`src/rtl/sync_fifo_pkg.sv`:
```
// Shared helpers for the parametrised synchronous FIFO: count width and
// parameter legality predicates used at elaboration time.
package sync_fifo_pkg;

  // Width of the occupancy counter: must represent 0..depth inclusive.
  function automatic int cnt_w(int depth);
    return $clog2(depth) + 1;
  endfunction

  // True when v is a power of two and at least 2.
  function automatic bit is_pow2(int v);
    return (v >= 2) && ((v & (v - 1)) == 0);
  endfunction

  // Full legality check of the FIFO parameter set.
  function automatic bit params_ok(int width, int depth, int af, int ae);
    return (width >= 1) && is_pow2(depth) &&
           (af >= 1) && (af <= depth) &&
           (ae >= 0) && (ae <= depth - 1);
  endfunction

endpackage

```
`src/rtl/sync_fifo_mem.sv`:
```
// WIDTH x DEPTH storage array: synchronous write port, asynchronous read port.
module sync_fifo_mem #(
  parameter int WIDTH = 8,
  parameter int DEPTH = 16,
  parameter int AW    = $clog2(DEPTH)
) (
  input  logic             clk,
  input  logic             we,
  input  logic [AW-1:0]    waddr,
  input  logic [WIDTH-1:0] wdata,
  input  logic [AW-1:0]    raddr,
  output logic [WIDTH-1:0] rdata
);

  logic [WIDTH-1:0] mem [DEPTH];

  // Write port: store the word on an accepted write; contents are never reset.
  always_ff @(posedge clk) begin
    if (we) mem[waddr] <= wdata;
  end

  assign rdata = mem[raddr];

endmodule

```
`src/rtl/sync_fifo.sv`:
```
// Parametrised single-clock FIFO with occupancy count, threshold flags,
// sticky overflow/underflow flags and optional first-word-fall-through.
//
// Handshake: a write is accepted when wr & !full, a read when rd & !empty.
// Both flags are the pre-edge values, so a read in the same cycle never
// makes room for a write when full, and a write never feeds a read when
// empty. An accepted write and read may happen in the same cycle.
module sync_fifo
  import sync_fifo_pkg::*;
#(
  parameter int WIDTH    = 8,
  parameter int DEPTH    = 16,
  parameter int AF_LEVEL = 14,
  parameter int AE_LEVEL = 2,
  parameter bit FWFT     = 1'b0
) (
  input  logic                      clk,
  input  logic                      rst,
  input  logic                      wr,
  input  logic [WIDTH-1:0]          din,
  input  logic                      rd,
  input  logic                      clr_err,
  output logic [WIDTH-1:0]          dout,
  output logic                      full,
  output logic                      empty,
  output logic                      almost_full,
  output logic                      almost_empty,
  output logic [cnt_w(DEPTH)-1:0]   count,
  output logic                      overflow,
  output logic                      underflow
);

  localparam int AW = $clog2(DEPTH);
  localparam int CW = cnt_w(DEPTH);

  if (!params_ok(WIDTH, DEPTH, AF_LEVEL, AE_LEVEL)) begin : g_bad_params
    $error("sync_fifo: illegal parameter set");
  end

  logic [AW-1:0]    wptr;
  logic [AW-1:0]    rptr;
  logic [CW-1:0]    cnt;
  logic [WIDTH-1:0] rdata;
  logic             wa;
  logic             ra;

  assign full         = (cnt == CW'(DEPTH));
  assign empty        = (cnt == '0);
  assign almost_full  = (cnt >= CW'(AF_LEVEL));
  assign almost_empty = (cnt <= CW'(AE_LEVEL));
  assign count        = cnt;

  assign wa = wr & ~full;
  assign ra = rd & ~empty;

  sync_fifo_mem #(
    .WIDTH (WIDTH),
    .DEPTH (DEPTH),
    .AW    (AW)
  ) u_mem (
    .clk   (clk),
    .we    (wa),
    .waddr (wptr),
    .wdata (din),
    .raddr (rptr),
    .rdata (rdata)
  );

  // Pointers wrap naturally; count tracks occupancy and tells full from empty.
  always_ff @(posedge clk) begin
    if (rst) begin
      wptr <= '0;
      rptr <= '0;
      cnt  <= '0;
    end else begin
      if (wa) wptr <= wptr + AW'(1);
      if (ra) rptr <= rptr + AW'(1);
      case ({wa, ra})
        2'b10:   cnt <= cnt + CW'(1);
        2'b01:   cnt <= cnt - CW'(1);
        default: cnt <= cnt;
      endcase
    end
  end

  // Sticky error flags: a new error wins over a same-cycle clear.
  always_ff @(posedge clk) begin
    if (rst) begin
      overflow  <= 1'b0;
      underflow <= 1'b0;
    end else begin
      if (wr & full)   overflow <= 1'b1;
      else if (clr_err) overflow <= 1'b0;
      if (rd & empty)   underflow <= 1'b1;
      else if (clr_err) underflow <= 1'b0;
    end
  end

  if (FWFT) begin : g_fwft
    // Head word is presented combinationally; don't-care while empty.
    assign dout = rdata;
  end else begin : g_reg
    logic [WIDTH-1:0] dout_q;

    // Registered read data: loads the head word on an accepted read, holds otherwise.
    always_ff @(posedge clk) begin
      if (rst)     dout_q <= '0;
      else if (ra) dout_q <= rdata;
    end

    assign dout = dout_q;
  end

endmodule

```
`config.mk`:
```
export PLATFORM = ihp-sg13g2
export DESIGN_NAME = sync_fifo
export DESIGN_NICKNAME = d
export VERILOG_FILES = /design/src/rtl/sync_fifo_pkg.sv /design/src/rtl/sync_fifo_mem.sv /design/src/rtl/sync_fifo.sv
export SDC_FILE = /design/constraint.sdc
export NUM_CORES = 1
export LEC_CHECK = 0
export BUFFER_PORTS_ARGS = -buffer_cell sg13g2_buf_2
export CORE_MARGIN = 25
export CORE_UTILIZATION = 50
export CTS_CLUSTER_DIAMETER = 100
export CTS_CLUSTER_SIZE = 4
export DETAILED_ROUTE_END_ITERATION = 10
export GPL_TIMING_DRIVEN = 0
export PLACE_DENSITY = 0.72
export SLEW_MARGIN = 20
export SYNTH_ARGS = -nofsm -noshare
export SYNTH_HDL_FRONTEND = slang
export SYNTH_SLANG_ARGS = --single-unit
```
`constraint.sdc`:
```
create_clock -name clk -period 1.05 [get_ports clk]
set_input_delay 0.315 -clock clk [delete_from_list [all_inputs] [get_ports clk]]
set_output_delay 0.315 -clock clk [all_outputs]
set_load 0.05 [all_outputs]
```
; ---- Yosys cells after proc, flatten, opt, wreduce, memory -nomap -nowiden
; Memories as Yosys holds them, arrays and structs flattened. A register that Yosys moved wholly into a read port is not among the register bits.
; Cells that the tools add are included.
[word_totals]
ff_bits = 15
ram_bits = 128
out_inout_bits = 19
n_memories = 1
[classes]
add_sub_neg = 4
n_lt_le_gt_ge = 2
n_eq_ne = 3
muxes = 6
n_bitwise = 6
reduce_logical = 4
[memory_table]
columns = memory, words, width, read_ports, rd_ports_with_merged_regs, write_ports, line
row1 = u_mem.mem, 16, 8, 1, 1, 1, sync_fifo_mem.sv:15  ; logic [WIDTH-1:0] mem [DEPTH];
[op_table]
columns = op, n
row1 = 5-bit case mux with 2 select lines, 1
row2 = 4-bit by 1-bit adder with 4-bit output (second input constant), 2
row3 = 2-bit nonzero test, 3
row4 = 5-bit by 1-bit adder with 5-bit output (second input constant), 1
row5 = 5-bit == test (second input constant), 1
row6 = 5-bit by 4-bit >= comparator with 1-bit output (second input constant), 1
row7 = 5-bit by 2-bit <= comparator with 1-bit output (second input constant), 1
row8 = 5-bit zero test, 1
row9 = 1-bit two-way mux, 5
row10 = 5-bit by 1-bit subtractor with 5-bit output (second input constant), 1
row11 = 1-bit AND, 4
row12 = 2-bit by 1-bit == test with 1-bit output (second input constant), 1
row13 = 2-bit == test (second input constant), 1
row14 = 1-bit NOT, 2

; ---- Longest topological paths before layout
; Gate-level depths: netlist of run 1.
[logic_depth]
depth_word = 5
mapped_depth = 7
depth_no_buf = 4

; ---- By module
; From an unflattened synthesis of run 1, not the netlist that was laid out.
[unflattened]
cells_unflattened = 526
area_unflattened_um2 = 13213.6
[by_module_without_submodules]
columns = module, n_inst, cells_each, area_per_inst_um2
row1 = sync_fifo_mem, 1, 386, 10927.5
row2 = sync_fifo, 1, 140, 2286.1

; ---- Worst setup path after synthesis of run 1
; Ideal clock, no wire load.
[synth_path]
kind = register -> output
startpoint = reg cnt[0], in the netlist count[0]
endpoint = out full
t_arrival_ns = 1.031
t_required_ns = 0.735
path_slack_ns = -0.296
stages_incl_launch_ff = 4
n_path_buf = 1
path_cell_list = dfrbpq_1 -> buf_16 -> or4_1 -> nor2_1
[synth_between]
elab_chain_cells = 1
[synth_lines]
columns = element, line
row1 = from (decl), sync_fifo.sv:42  ; logic [CW-1:0] cnt;
row2 = from (signal assigned), sync_fifo.sv:79  ; 2'b10: cnt <= cnt + CW'(1);
row3 = from (signal assigned), sync_fifo.sv:80  ; 2'b01: cnt <= cnt - CW'(1);
row4 = from (signal assigned), sync_fifo.sv:81  ; default: cnt <= cnt;
row5 = 5-bit == test, sync_fifo.sv:47  ; assign full = (cnt == CW'(DEPTH));
row6 = to (decl), sync_fifo.sv:24  ; output logic full,
; Every way passes these cells.

; ---- Worst setup path after layout of run 1
[layout_path]
startpoint = reg cnt[1], in the netlist count[1]
endpoint = out almost_empty
[layout_between]
elab_chain_cells = 1
[layout_lines]
columns = element, line
row1 = 5-bit by 2-bit <= comparator with 1-bit output, sync_fifo.sv:50  ; assign almost_empty = (cnt <= CW'(AE_LEVEL));
row2 = to (decl), sync_fifo.sv:27  ; output logic almost_empty,
; Every way passes these cells.

==> results of run 1 <==
[logic make-up (layout without fill, tap and decap cells)]
group / Yosys count / count (layout) / share of synthesized area [%]
buffers and inverters: 68 / 205 / 5.70
XOR/XNOR: 4 / 4 / 0.440
other: 1 / 151 / 0.0550
AO/OA/AOI/OAI: 24 / 24 / 1.79
multiplexers: 175 / 175 / 30.1
flip-flops: 151 / 151 / 56.1
AND/OR/NAND/NOR: 83 / 83 / 5.81
[power by group through the flow]
| stage | clock, W | combinational, W | sequential (W) |
|---|---|---|---|
| 3_3_place_gp | 0 | 0.00166 | 0.00873 |
| 3_5_place_dp | 0 | 0.00174 | 0.00876 |
| 2_1_floorplan | 0 | 0.00123 | 0.00881 |
| 4_1_cts | 0.00659 | 0.00210 | 0.00872 |
| 6_report | 0.00658 | 0.00232 | 0.00873 |
| 5_1_grt | 0.00689 | 0.00245 | 0.00877 |
[layout make-up]
type                            instances  share of cell area, %
Buffer                                 57                   5.27
Clock inverter                          9                  0.277
Timing Repair Buffer                   82                   8.47
Tie cell                              151                   6.20
Multi-Input combinational cell        286                   29.1
Clock buffer                           49                   8.51
Sequential cell                       151                   41.9
Inverter                                8                  0.246
[through the flow]
step                      hold WS (ns)  utilization [%]  TNS [ns]  worst slack (ns)  instances
final                            0.151             68.9    -47.31            -0.402        793
after floorplan                  0.298                -    -10.83           -0.0905        656
after global routing             0.137             68.9    -58.08            -0.464        793
after global placement           0.282             56.9    -25.85            -0.235        677
after detailed placement         0.286             57.6    -61.72             -1.03        704
after CTS                        0.139             67.7    -44.29            -0.398        794
[layer usage]
layer | share of wire [%] | track usage [%] | up-vias
Metal5 | 0 | 0 | -
Metal1 | - | - | 2420
Metal3 | 45 | 12.7 | 64
Metal2 | 53 | 18.6 | 2231
Metal4 | 1.8 | 0.175 | 0
[how the worst max path moves through the flow]
stage / from / endpoint / slack, ns / cells after the start
after floorplan: count[1] / u_mem.mem[10][0] / -0.09 / 7
after global placement: rptr[1] / dout[5] / -0.24 / 6
after detailed placement: rptr[1] / dout[5] / -1.03 / 8
after CTS: count[1] / full / -0.40 / 5
after global routing: count[1] / almost_empty / -0.46 / 7
final: count[1] / almost_empty / -0.40 / 7
[critical path: stages, from the launching register on]
cell	delay, ns
dfrbpq_2	0.19
buf_8	0.08
buf_16	0.07
buf_16	0.07
buf_1	0.10
buf_16	0.09
a21oi_2	0.07
buf_8	0.10
[flip-flops by register name, summed over array words and instances (netlist names)]
register and flops:
count 5, dout 8, overflow 1, rptr 4, u_mem.mem 128, underflow 1
wptr 4
[layout by cell type, fill, tap and decap left out, types with 12 or more instances in the layout]
master    synthesis  routed
tiehi             1     151
dfrbpq_1        151     141
mux2_1          135     135
buf_8             3      76
buf_1            23      55
mux4_1           40      40
buf_16            1      32
inv_1             8      17
nand3_1          16      16
buf_2            10      13
nor2_1           17      13
buf_4            23      12
a21oi_2           2      12
[what timing repair did]
| action | CTS | global route |
|---|---|---|
| hold buffers | 0 | 0 |
| pin swaps | 16 | 11 |
| endpoints found under the setup margin | 159 | 170 |
| setup buffers | 35 | 6 |
| gates resized for setup | 103 | 40 |
==> results.sh, run 1 <==
export IMPL_yosys_area_top_type="dfrbpq_1"
export IMPL_p_sw_share_pct=18.2
export IMPL_regToRegStartpoint="count[1]"
export IMPL_path_max_fanout=4
export IMPL_drive_gt1_share_pct=21.7
export IMPL_cts_tree="done"
export IMPL_leakagePower_nw=678
export IMPL_hold_viol=0
export IMPL_insertion_delay_ns=0.37
export IMPL_routed_wl_um=25900
export IMPL_wl_metal2_um=13700
export IMPL_worst_slew_margin_rel_pct=88.2
export IMPL_clock_sinks=151
export IMPL_diodes=0
export IMPL_nWellTaps=0
export IMPL_row_count=42
export IMPL_drv_fanout=1
export IMPL_whs_endpoint="dout[6]"
export IMPL_yosys_warnings=1
export IMPL_maxCapViolations=0
export IMPL_postSynthCellCount=506
export IMPL_crit_path_start_kind="register"
export IMPL_synth_seq_area_share_pct=56.1
export IMPL_synthMostInstantiatedCell="dfrbpq_1"
export IMPL_power_density_nw_per_um2=997
export IMPL_max_slew_worst_pin_slew_ns=0.296
export IMPL_grt_pass1_wl_um=38600
export IMPL_wire_per_inst_um=32.6
export IMPL_seqCellArea_sq_um=7420
export IMPL_worstHoldStart="rst"
export IMPL_synthTopCellsByArea="dfrbpq_1 (56%), mux2_1 (19%), mux4_1 (12%)"
export IMPL_cts_htree_levels=5
export IMPL_chipHeight_um=212
export IMPL_gp_congestion=0.502
export IMPL_max_clock_freq_ghz=0.689
export IMPL_dpl_cell_area_sq_um=14800
export IMPL_end_kind="primary output"
export IMPL_multi_input_area_sq_um=5150
export IMPL_initial_utilization_pct=51.4
export IMPL_p_switching_w=0.00321
export IMPL_drc=0
export IMPL_synth_top_area_share_pct=56.1
export IMPL_fin_crit_ns=1.45
export IMPL_cts_buffers=49
export IMPL_maxSlewViolCount=0
export IMPL_clk_pin_slew_ns=0.03
export IMPL_hold_class="input pin to register"
export IMPL_internal_power_w=0.0144
export IMPL_grt_antenna_before_repair=0
export IMPL_synth_ff_type="dfrbpq_1"
export IMPL_grt_max_degree=17
export IMPL_n_fill_cell=1015
export IMPL_grt_usage_pct=7.71
export IMPL_wl_metal3_um=11700
export IMPL_drt_iter0_drc=232
export IMPL_finalWorstSetupSlack_ns=-0.402
export IMPL_ys_ff_latch=151
export IMPL_core_area_sq_um=25700
export IMPL_vias=4715
export IMPL_outcome="complete, but fails checks"
export IMPL_hold_depth=2
export IMPL_cp_arrival_ns=1.14
export IMPL_final_setup_skew_ns=0.00720
export IMPL_pwr_share_seq_pct=49.5
export IMPL_period_share_pct=138
export IMPL_fp_dieW_um=212
export IMPL_dp_hpwl_um=17700
export IMPL_setup_viol=156
export IMPL_portBuffers=21
export IMPL_ys_types=32
export IMPL_grt_pass1_vias=5145
export IMPL_r2r_cells=12
export IMPL_synth_area_sq_um=13200
export IMPL_avgSynthCellArea_sq_um=26.1
export IMPL_wl_metal4_um=463
export IMPL_r2r_slack_ns=-0.37
export IMPL_crit_required_ns=0.73
export IMPL_r2r_end="u_mem.mem[10][3]"
export IMPL_power_w=0.0176
export IMPL_gr_total_overflow=0
export IMPL_pwr_share_clk_pct=37.3
export IMPL_num_io_pins=32
export IMPL_firstDrtPassIters=4
export IMPL_layout_nets=799
export IMPL_p_comb_share_pct=13.2
export IMPL_die_area_sq_um=45100
export IMPL_root_buffer="buf_8"
export IMPL_areaGrowthSynthToFinish_pct=34.1
export IMPL_synth_commonest_cells="dfrbpq_1 (151), mux2_1 (135), mux4_1 (40)"
export IMPL_rsz0062_at_grt="true"
export IMPL_via_per_inst=5.95
export IMPL_ir_drop_uv=6880
export IMPL_path_class="register to primary output"
export IMPL_clk_path_buf_depth=3
export IMPL_ant_nets=0
export IMPL_violations="max-fanout violations, negative setup slack"
export IMPL_design_area_sq_um=17700
Note: power is estimated with default switching activity, not from simulation.
==> inputs of run 2 (changes only) <==
- ABC_AREA: not set -> 1
- GPL_ROUTABILITY_DRIVEN: not set -> 0
==> run 2 against run 1 <==
Against the previous run: the run still ends with max-fanout violations, negative setup slack unresolved; critical path depth rose by 6; die area fell by 0.32%; synthesized cell count rose by 61%; largest cell class unchanged; highest routed layer is now Metal5.
==> results.sh, run 2 <==
export IMPL_outcome="complete, but fails checks"
export IMPL_violations="max-fanout violations, negative setup slack"
export IMPL_leakagePower_nw=571
export IMPL_setup_tns_ns=-37.08
export IMPL_end_kind="register"
export IMPL_grt_max_degree=17
export IMPL_synthMostInstantiatedCell="nand2_1"
export IMPL_path_class="register to register"
export IMPL_maxSlewViolCount=0
export IMPL_rsz0062_at_grt="true"
export IMPL_yosys_warnings=1
export IMPL_cts_tree="done"
export IMPL_grt_usage_pct=11.1
export IMPL_largest_register_ff_count=128
export IMPL_avgSynthCellArea_sq_um=16.2
export IMPL_clk_pin_slew_ns=0.03
export IMPL_worst_slew_margin_rel_pct=82.8
export IMPL_grt_antenna_before_repair=0
export IMPL_crit_path_start_kind="register"
export IMPL_drt_iter0_drc=535
export IMPL_postSynthCellCount=813
export IMPL_cp_arrival_ns=1.75
export IMPL_vias=7408
export IMPL_synth_commonest_cells="nand2_1 (161), dfrbpq_1 (151), o21ai_1 (136)"
export IMPL_nWellTaps=0
export IMPL_hold_class="input pin to register"
export IMPL_portBuffers=31
export IMPL_final_setup_skew_ns=0.00710
export IMPL_regMostFlops="u_mem.mem"
export IMPL_synthTopCellsByArea="dfrbpq_1 (56%), o21ai_1 (9.4%), nand2_1 (8.9%)"
export IMPL_wire_per_inst_um=32.1
export IMPL_fp_dieW_um=212
export IMPL_hold_buffers=0
export IMPL_grt_pass1_wl_um=54800
export IMPL_power_w=0.0182
export IMPL_clock_sinks=151
export IMPL_layout_nets=1203
export IMPL_finalWorstSetupSlack_ns=-0.444
export IMPL_synth_area_sq_um=13100
export IMPL_synth_seq_area_share_pct=56.3
export IMPL_num_io_pins=32
export IMPL_hold_viol=0
export IMPL_wl_metal4_um=4110
export IMPL_die_area_sq_um=45000
export IMPL_n_fill_cell=984
export IMPL_areaGrowthSynthToFinish_pct=50.3
export IMPL_design_area_sq_um=19700
export IMPL_setup_viol=155
export IMPL_synth_top_area_share_pct=56.3
export IMPL_cts_buffers=49
export IMPL_core_area_sq_um=25600
export IMPL_max_clock_freq_ghz=0.669
export IMPL_yosys_area_top_type="dfrbpq_1"
export IMPL_crit_required_ns=1.31
export IMPL_grt_pass1_vias=7115
export IMPL_wl_metal3_um=14900
export IMPL_root_buffer="buf_8"
export IMPL_row_count=42
export IMPL_firstDrtPassIters=5
export IMPL_max_slew_worst_pin_slew_ns=0.432
export IMPL_ys_ff_latch=151
export IMPL_insertion_delay_ns=0.37
export IMPL_cts_htree_levels=5
export IMPL_period_share_pct=142
export IMPL_power_density_nw_per_um2=920
export IMPL_drive_gt1_share_pct=26.0
export IMPL_most_common_layout_cells="tiehi (151), nand2_1 (147), dfrbpq_1 (137)"
export IMPL_drc=0
export IMPL_finalNonFillerCells=1197
export IMPL_fin_crit_ns=1.49
export IMPL_gr_total_overflow=0
export IMPL_wl_metal2_um=19300
export IMPL_final_common_cell="tiehi"
export IMPL_routed_wl_um=38400
export IMPL_maxCapViolations=0
export IMPL_ir_drop_uv=17900
export IMPL_synth_ff_type="dfrbpq_1"
export IMPL_dp_hpwl_um=23600
export IMPL_ant_nets=0
export IMPL_ys_types=24
export IMPL_diodes=0
export IMPL_path_max_fanout=5
export IMPL_dp_cells=1043
export IMPL_dpl_cell_area_sq_um=14900
export IMPL_clk_path_buf_depth=3
export IMPL_via_per_inst=6.19
export IMPL_drv_fanout=1
export IMPL_initial_utilization_pct=51.3
export IMPL_chipHeight_um=212
## run 2: cell types whose count changed after synthesis, moves of 40 or more
cell      before  now
nand2_1       19  161
mux2_1       135    0
o21ai_1        5  136
nand3_1       16   84
nand2b_1       1   63
mux4_1        40    0
## run 2: path summary, 6_finish.rpt
check / startpoint / to / slack (ns) / cells past startpoint
worst max-delay path: count[3] / count[3] / -0.44 / 13
worst min register to register: u_mem.mem[1][5] / u_mem.mem[1][5] / 0.28 / 2
worst min-delay path: din[6] / u_mem.mem[15][6] / 0.14 / 3
worst max register to register: count[3] / count[3] / -0.44 / 13
## run 2: final cells by class
cell class / count / area (sq um) / share of cell area, %
Clock inverter: 9 / 49.0 / 0.248
Sequential cell: 151 / 7420 / 37.6
Buffer: 46 / 797 / 4.03
Timing Repair Buffer: 180 / 3440 / 17.4
Clock buffer: 49 / 1500 / 7.62
Inverter: 34 / 230 / 1.17
Tie cell: 151 / 1100 / 5.55
Multi-Input combinational cell: 577 / 5210 / 26.4
## run 2: per-stage QoR
step                      util [%]  setup slack (ns)  hold WS, ns
after CTS                     75.6            -0.278        0.101
after floorplan                  -            -0.178        0.266
after global routing          77.1            -0.492        0.123
final                         77.1            -0.444        0.144
after global placement        56.9            -0.357        0.275
after detailed placement      58.2            -0.803        0.279
## run 2: power by group
part,internal (W),switching [W]
logic,0.00139,0.00149
registers,0.00846,0.000211
clock network,0.00454,0.00206
## run 2: what timing repair did
item                       4_1_cts  5_1_grt
gates cloned                     0        0
setup buffers                  116       16
setup endpoints to repair      166      168
pin swaps                       50       31
resized for setup              284       75
## run 2: cells by family after synthesis
group / after synthesis / synth area share [%]
xor gates and xnor gates: 2 / 0.221
buffers and inverters: 84 / 5.49
AOI/OAI and AO/OA: 191 / 13.3
and+or+nand+nor: 384 / 24.6
other: 1 / 0.0553
DFF: 151 / 56.3
## run 2: worst max-delay path, cell delays in order, from the launching register on
cell and delay, ns:
dfrbpq_2 0.19, nor2_2 0.08, buf_2 0.10, nand2_2 0.08
nor2_2 0.13, buf_2 0.11, nor2_2 0.06, buf_2 0.10
nor2_2 0.15, nor2_2 0.12, inv_1 0.06, nand2_1 0.07
nor2b_1 0.09, nor2b_1 0.05
## run 2: metal layers
metal,GRT usage (%),part of all wire [%],vias to the layer above
Metal5,0,0.24,-
Metal4,1.37,11,10
Metal3,15.7,39,441
Metal2,28.9,50,3495
Metal1,-,-,3462
==> inputs of run 3 (changes only) <==
- CORE_UTILIZATION: 50 -> 30
- PLACE_DENSITY: 0.72 -> not set
==> run 3 against run 2 <==
Against the previous run: the run still ends with max-fanout violations, negative setup slack unresolved; via count is 2.4% lower; utilization is 30 points lower; final area is 1.5% higher; total power is 0.75% lower; critical path depth is 3 lower.
==> results.sh, run 3 (synthesized netlist as in run 2, its figures left out) <==
export IMPL_crit_required_ns=1.26
export IMPL_drt_iter0_drc=469
export IMPL_worst_slew_margin_rel_pct=83.6
export IMPL_grt_pass1_vias=7093
export IMPL_wl_metal3_um=15400
export IMPL_pwr_share_clk_pct=36.6
export IMPL_regMostFlops="u_mem.mem"
export IMPL_top_layer="Metal5"
export IMPL_ant_nets=0
export IMPL_r2r_cells=10
export IMPL_max_slew_worst_pin_slew_ns=0.411
export IMPL_clk_pin_slew_ns=0.03
export IMPL_largest_register_ff_count=128
export IMPL_layout_nets=1232
export IMPL_postLayoutCoreUtil_pct=47.1
export IMPL_pwr_share_seq_pct=48.0
export IMPL_areaGrowthSynthToFinish_pct=52.7
export IMPL_preCtsSetupSlack_ns=-0.766
export IMPL_initial_utilization_pct=30.9
export IMPL_cts_htree_levels=5
export IMPL_drc=0
export IMPL_drive_gt1_share_pct=26.3
export IMPL_grt_antenna_before_repair=0
export IMPL_hold_buffers=0
export IMPL_portBuffers=31
export IMPL_period_share_pct=131
export IMPL_ir_drop_uv=36800
export IMPL_root_buffer="buf_8"
export IMPL_clk_path_buf_depth=3
export IMPL_design_area_sq_um=20000
export IMPL_die_area_sq_um=67200
export IMPL_grt_max_degree=17
export IMPL_row_count=54
export IMPL_nWellTaps=0
export IMPL_r2r_slack_ns=-0.33
export IMPL_maxCapViolations=0
export IMPL_fin_crit_ns=1.38
export IMPL_hold_viol=0
export IMPL_path_max_fanout=8
export IMPL_leakagePower_nw=1600
export IMPL_cp_arrival_ns=1.59
export IMPL_final_common_cell="tiehi"
export IMPL_routed_wl_um=36100
export IMPL_vias=7233
export IMPL_end_kind="register"
export IMPL_via_per_inst=5.90
export IMPL_cts_tree="done"
export IMPL_finalWorstSetupSlack_ns=-0.331
export IMPL_gr_total_overflow=0
export IMPL_grt_usage_pct=6.90
export IMPL_hold_depth=3
export IMPL_clock_sinks=151
export IMPL_wire_per_inst_um=29.4
export IMPL_num_io_pins=32
export IMPL_internal_power_w=0.0144
export IMPL_maxSlewViolCount=0
export IMPL_p_sw_share_pct=20.4
export IMPL_most_common_layout_cells="tiehi (151), nand2_1 (144), dfrbpq_1 (142)"
export IMPL_drv_fanout=1
export IMPL_firstDrtPassIters=4
export IMPL_diodes=0
export IMPL_grt_pass1_wl_um=52100
export IMPL_cts_buffers=49
export IMPL_dpl_cell_area_sq_um=14900
export IMPL_wl_metal4_um=3120
export IMPL_rsz0062_at_grt="true"
export IMPL_crit_path_start_kind="register"
export IMPL_power_density_nw_per_um2=899
export IMPL_violations="max-fanout violations, negative setup slack"
export IMPL_fp_dieW_um=259
export IMPL_path_class="register to register"
export IMPL_core_area_sq_um=42500
export IMPL_final_setup_skew_ns=0.00861
export IMPL_p_comb_share_pct=15.4
export IMPL_outcome="complete, but fails checks"
export IMPL_power_w=0.0180
export IMPL_dp_hpwl_um=24100
export IMPL_chipHeight_um=259
export IMPL_wl_metal2_um=17600
export IMPL_hold_class="input pin to register"
export IMPL_max_clock_freq_ghz=0.724
export IMPL_setup_viol=157
export IMPL_insertion_delay_ns=0.38
export IMPL_p_switching_w=0.00367
## run 3: cell types whose count changed in the layout (fill, tap and decap cells not counted), moves of 6 or more
| cell | delta |
|---|---|
| buf_2 | -6 |
| buf_4 | +6 |
| inv_4 | +6 |
| buf_8 | +7 |
| buf_1 | +25 |
## run 3: critical path: stages (launching register included)
cell	delay (ns)
dfrbpq_2	0.20
nor2_2	0.05
nand3_1	0.06
buf_2	0.09
nand2_2	0.06
buf_8	0.09
nor3_2	0.19
nand2_2	0.14
buf_8	0.13
buf_16	0.08
o21ai_1	0.14
## run 3: power by group through the flow
| stage | clock network [W] | registers [W] | logic (W) |
|---|---|---|---|
| CTS | 0.00660 | 0.00863 | 0.00250 |
| global placement | 0 | 0.00868 | 0.00162 |
| finish | 0.00659 | 0.00865 | 0.00278 |
| detailed placement | 0 | 0.00869 | 0.00171 |
| floorplan | 0 | 0.00878 | 0.00102 |
| global route | 0.00687 | 0.00868 | 0.00298 |
## run 3: worst paths after layout
check | start | to
worst max-delay path | count[0] | u_mem.mem[12][6]
worst min-delay path | din[6] | u_mem.mem[15][6]
worst max register to register | count[0] | u_mem.mem[12][6]
worst min register to register | u_mem.mem[9][6] | u_mem.mem[9][6]
## run 3: area by class of cell
class                           instances  area [sq um]
Buffer                                 46           831
Clock buffer                           49          1500
Clock inverter                          9          49.0
Fill cell                            2340         22500
Inverter                               34           258
Multi-Input combinational cell        577          5250
Sequential cell                       151          7410
Tie cell                              151          1100
Timing Repair Buffer                  209          3650
## run 3: through the flow
stage	TNS [ns]	std cells	hold WS, ns
floorplan	-17.29	963	0.266
global placement	-37.67	994	0.275
detailed placement	-84.45	1043	0.280
CTS	-28.55	1203	0.0718
global route	-44.53	1226	0.0910
finish	-35.36	1226	0.119
## run 3: what timing repair did
| item | in CTS | in global routing |
|---|---|---|
| pin swaps | 51 | 32 |
| gates resized for setup | 295 | 93 |
| setup endpoints to repair | 163 | 169 |
| setup buffers | 122 | 39 |
## run 3: per-layer routing
metal | GRT usage, % | vias up
Metal1 | - | 3519
Metal2 | 16.4 | 3380
Metal3 | 10.7 | 330
Metal4 | 1.16 | 4
Metal5 | 0 | -
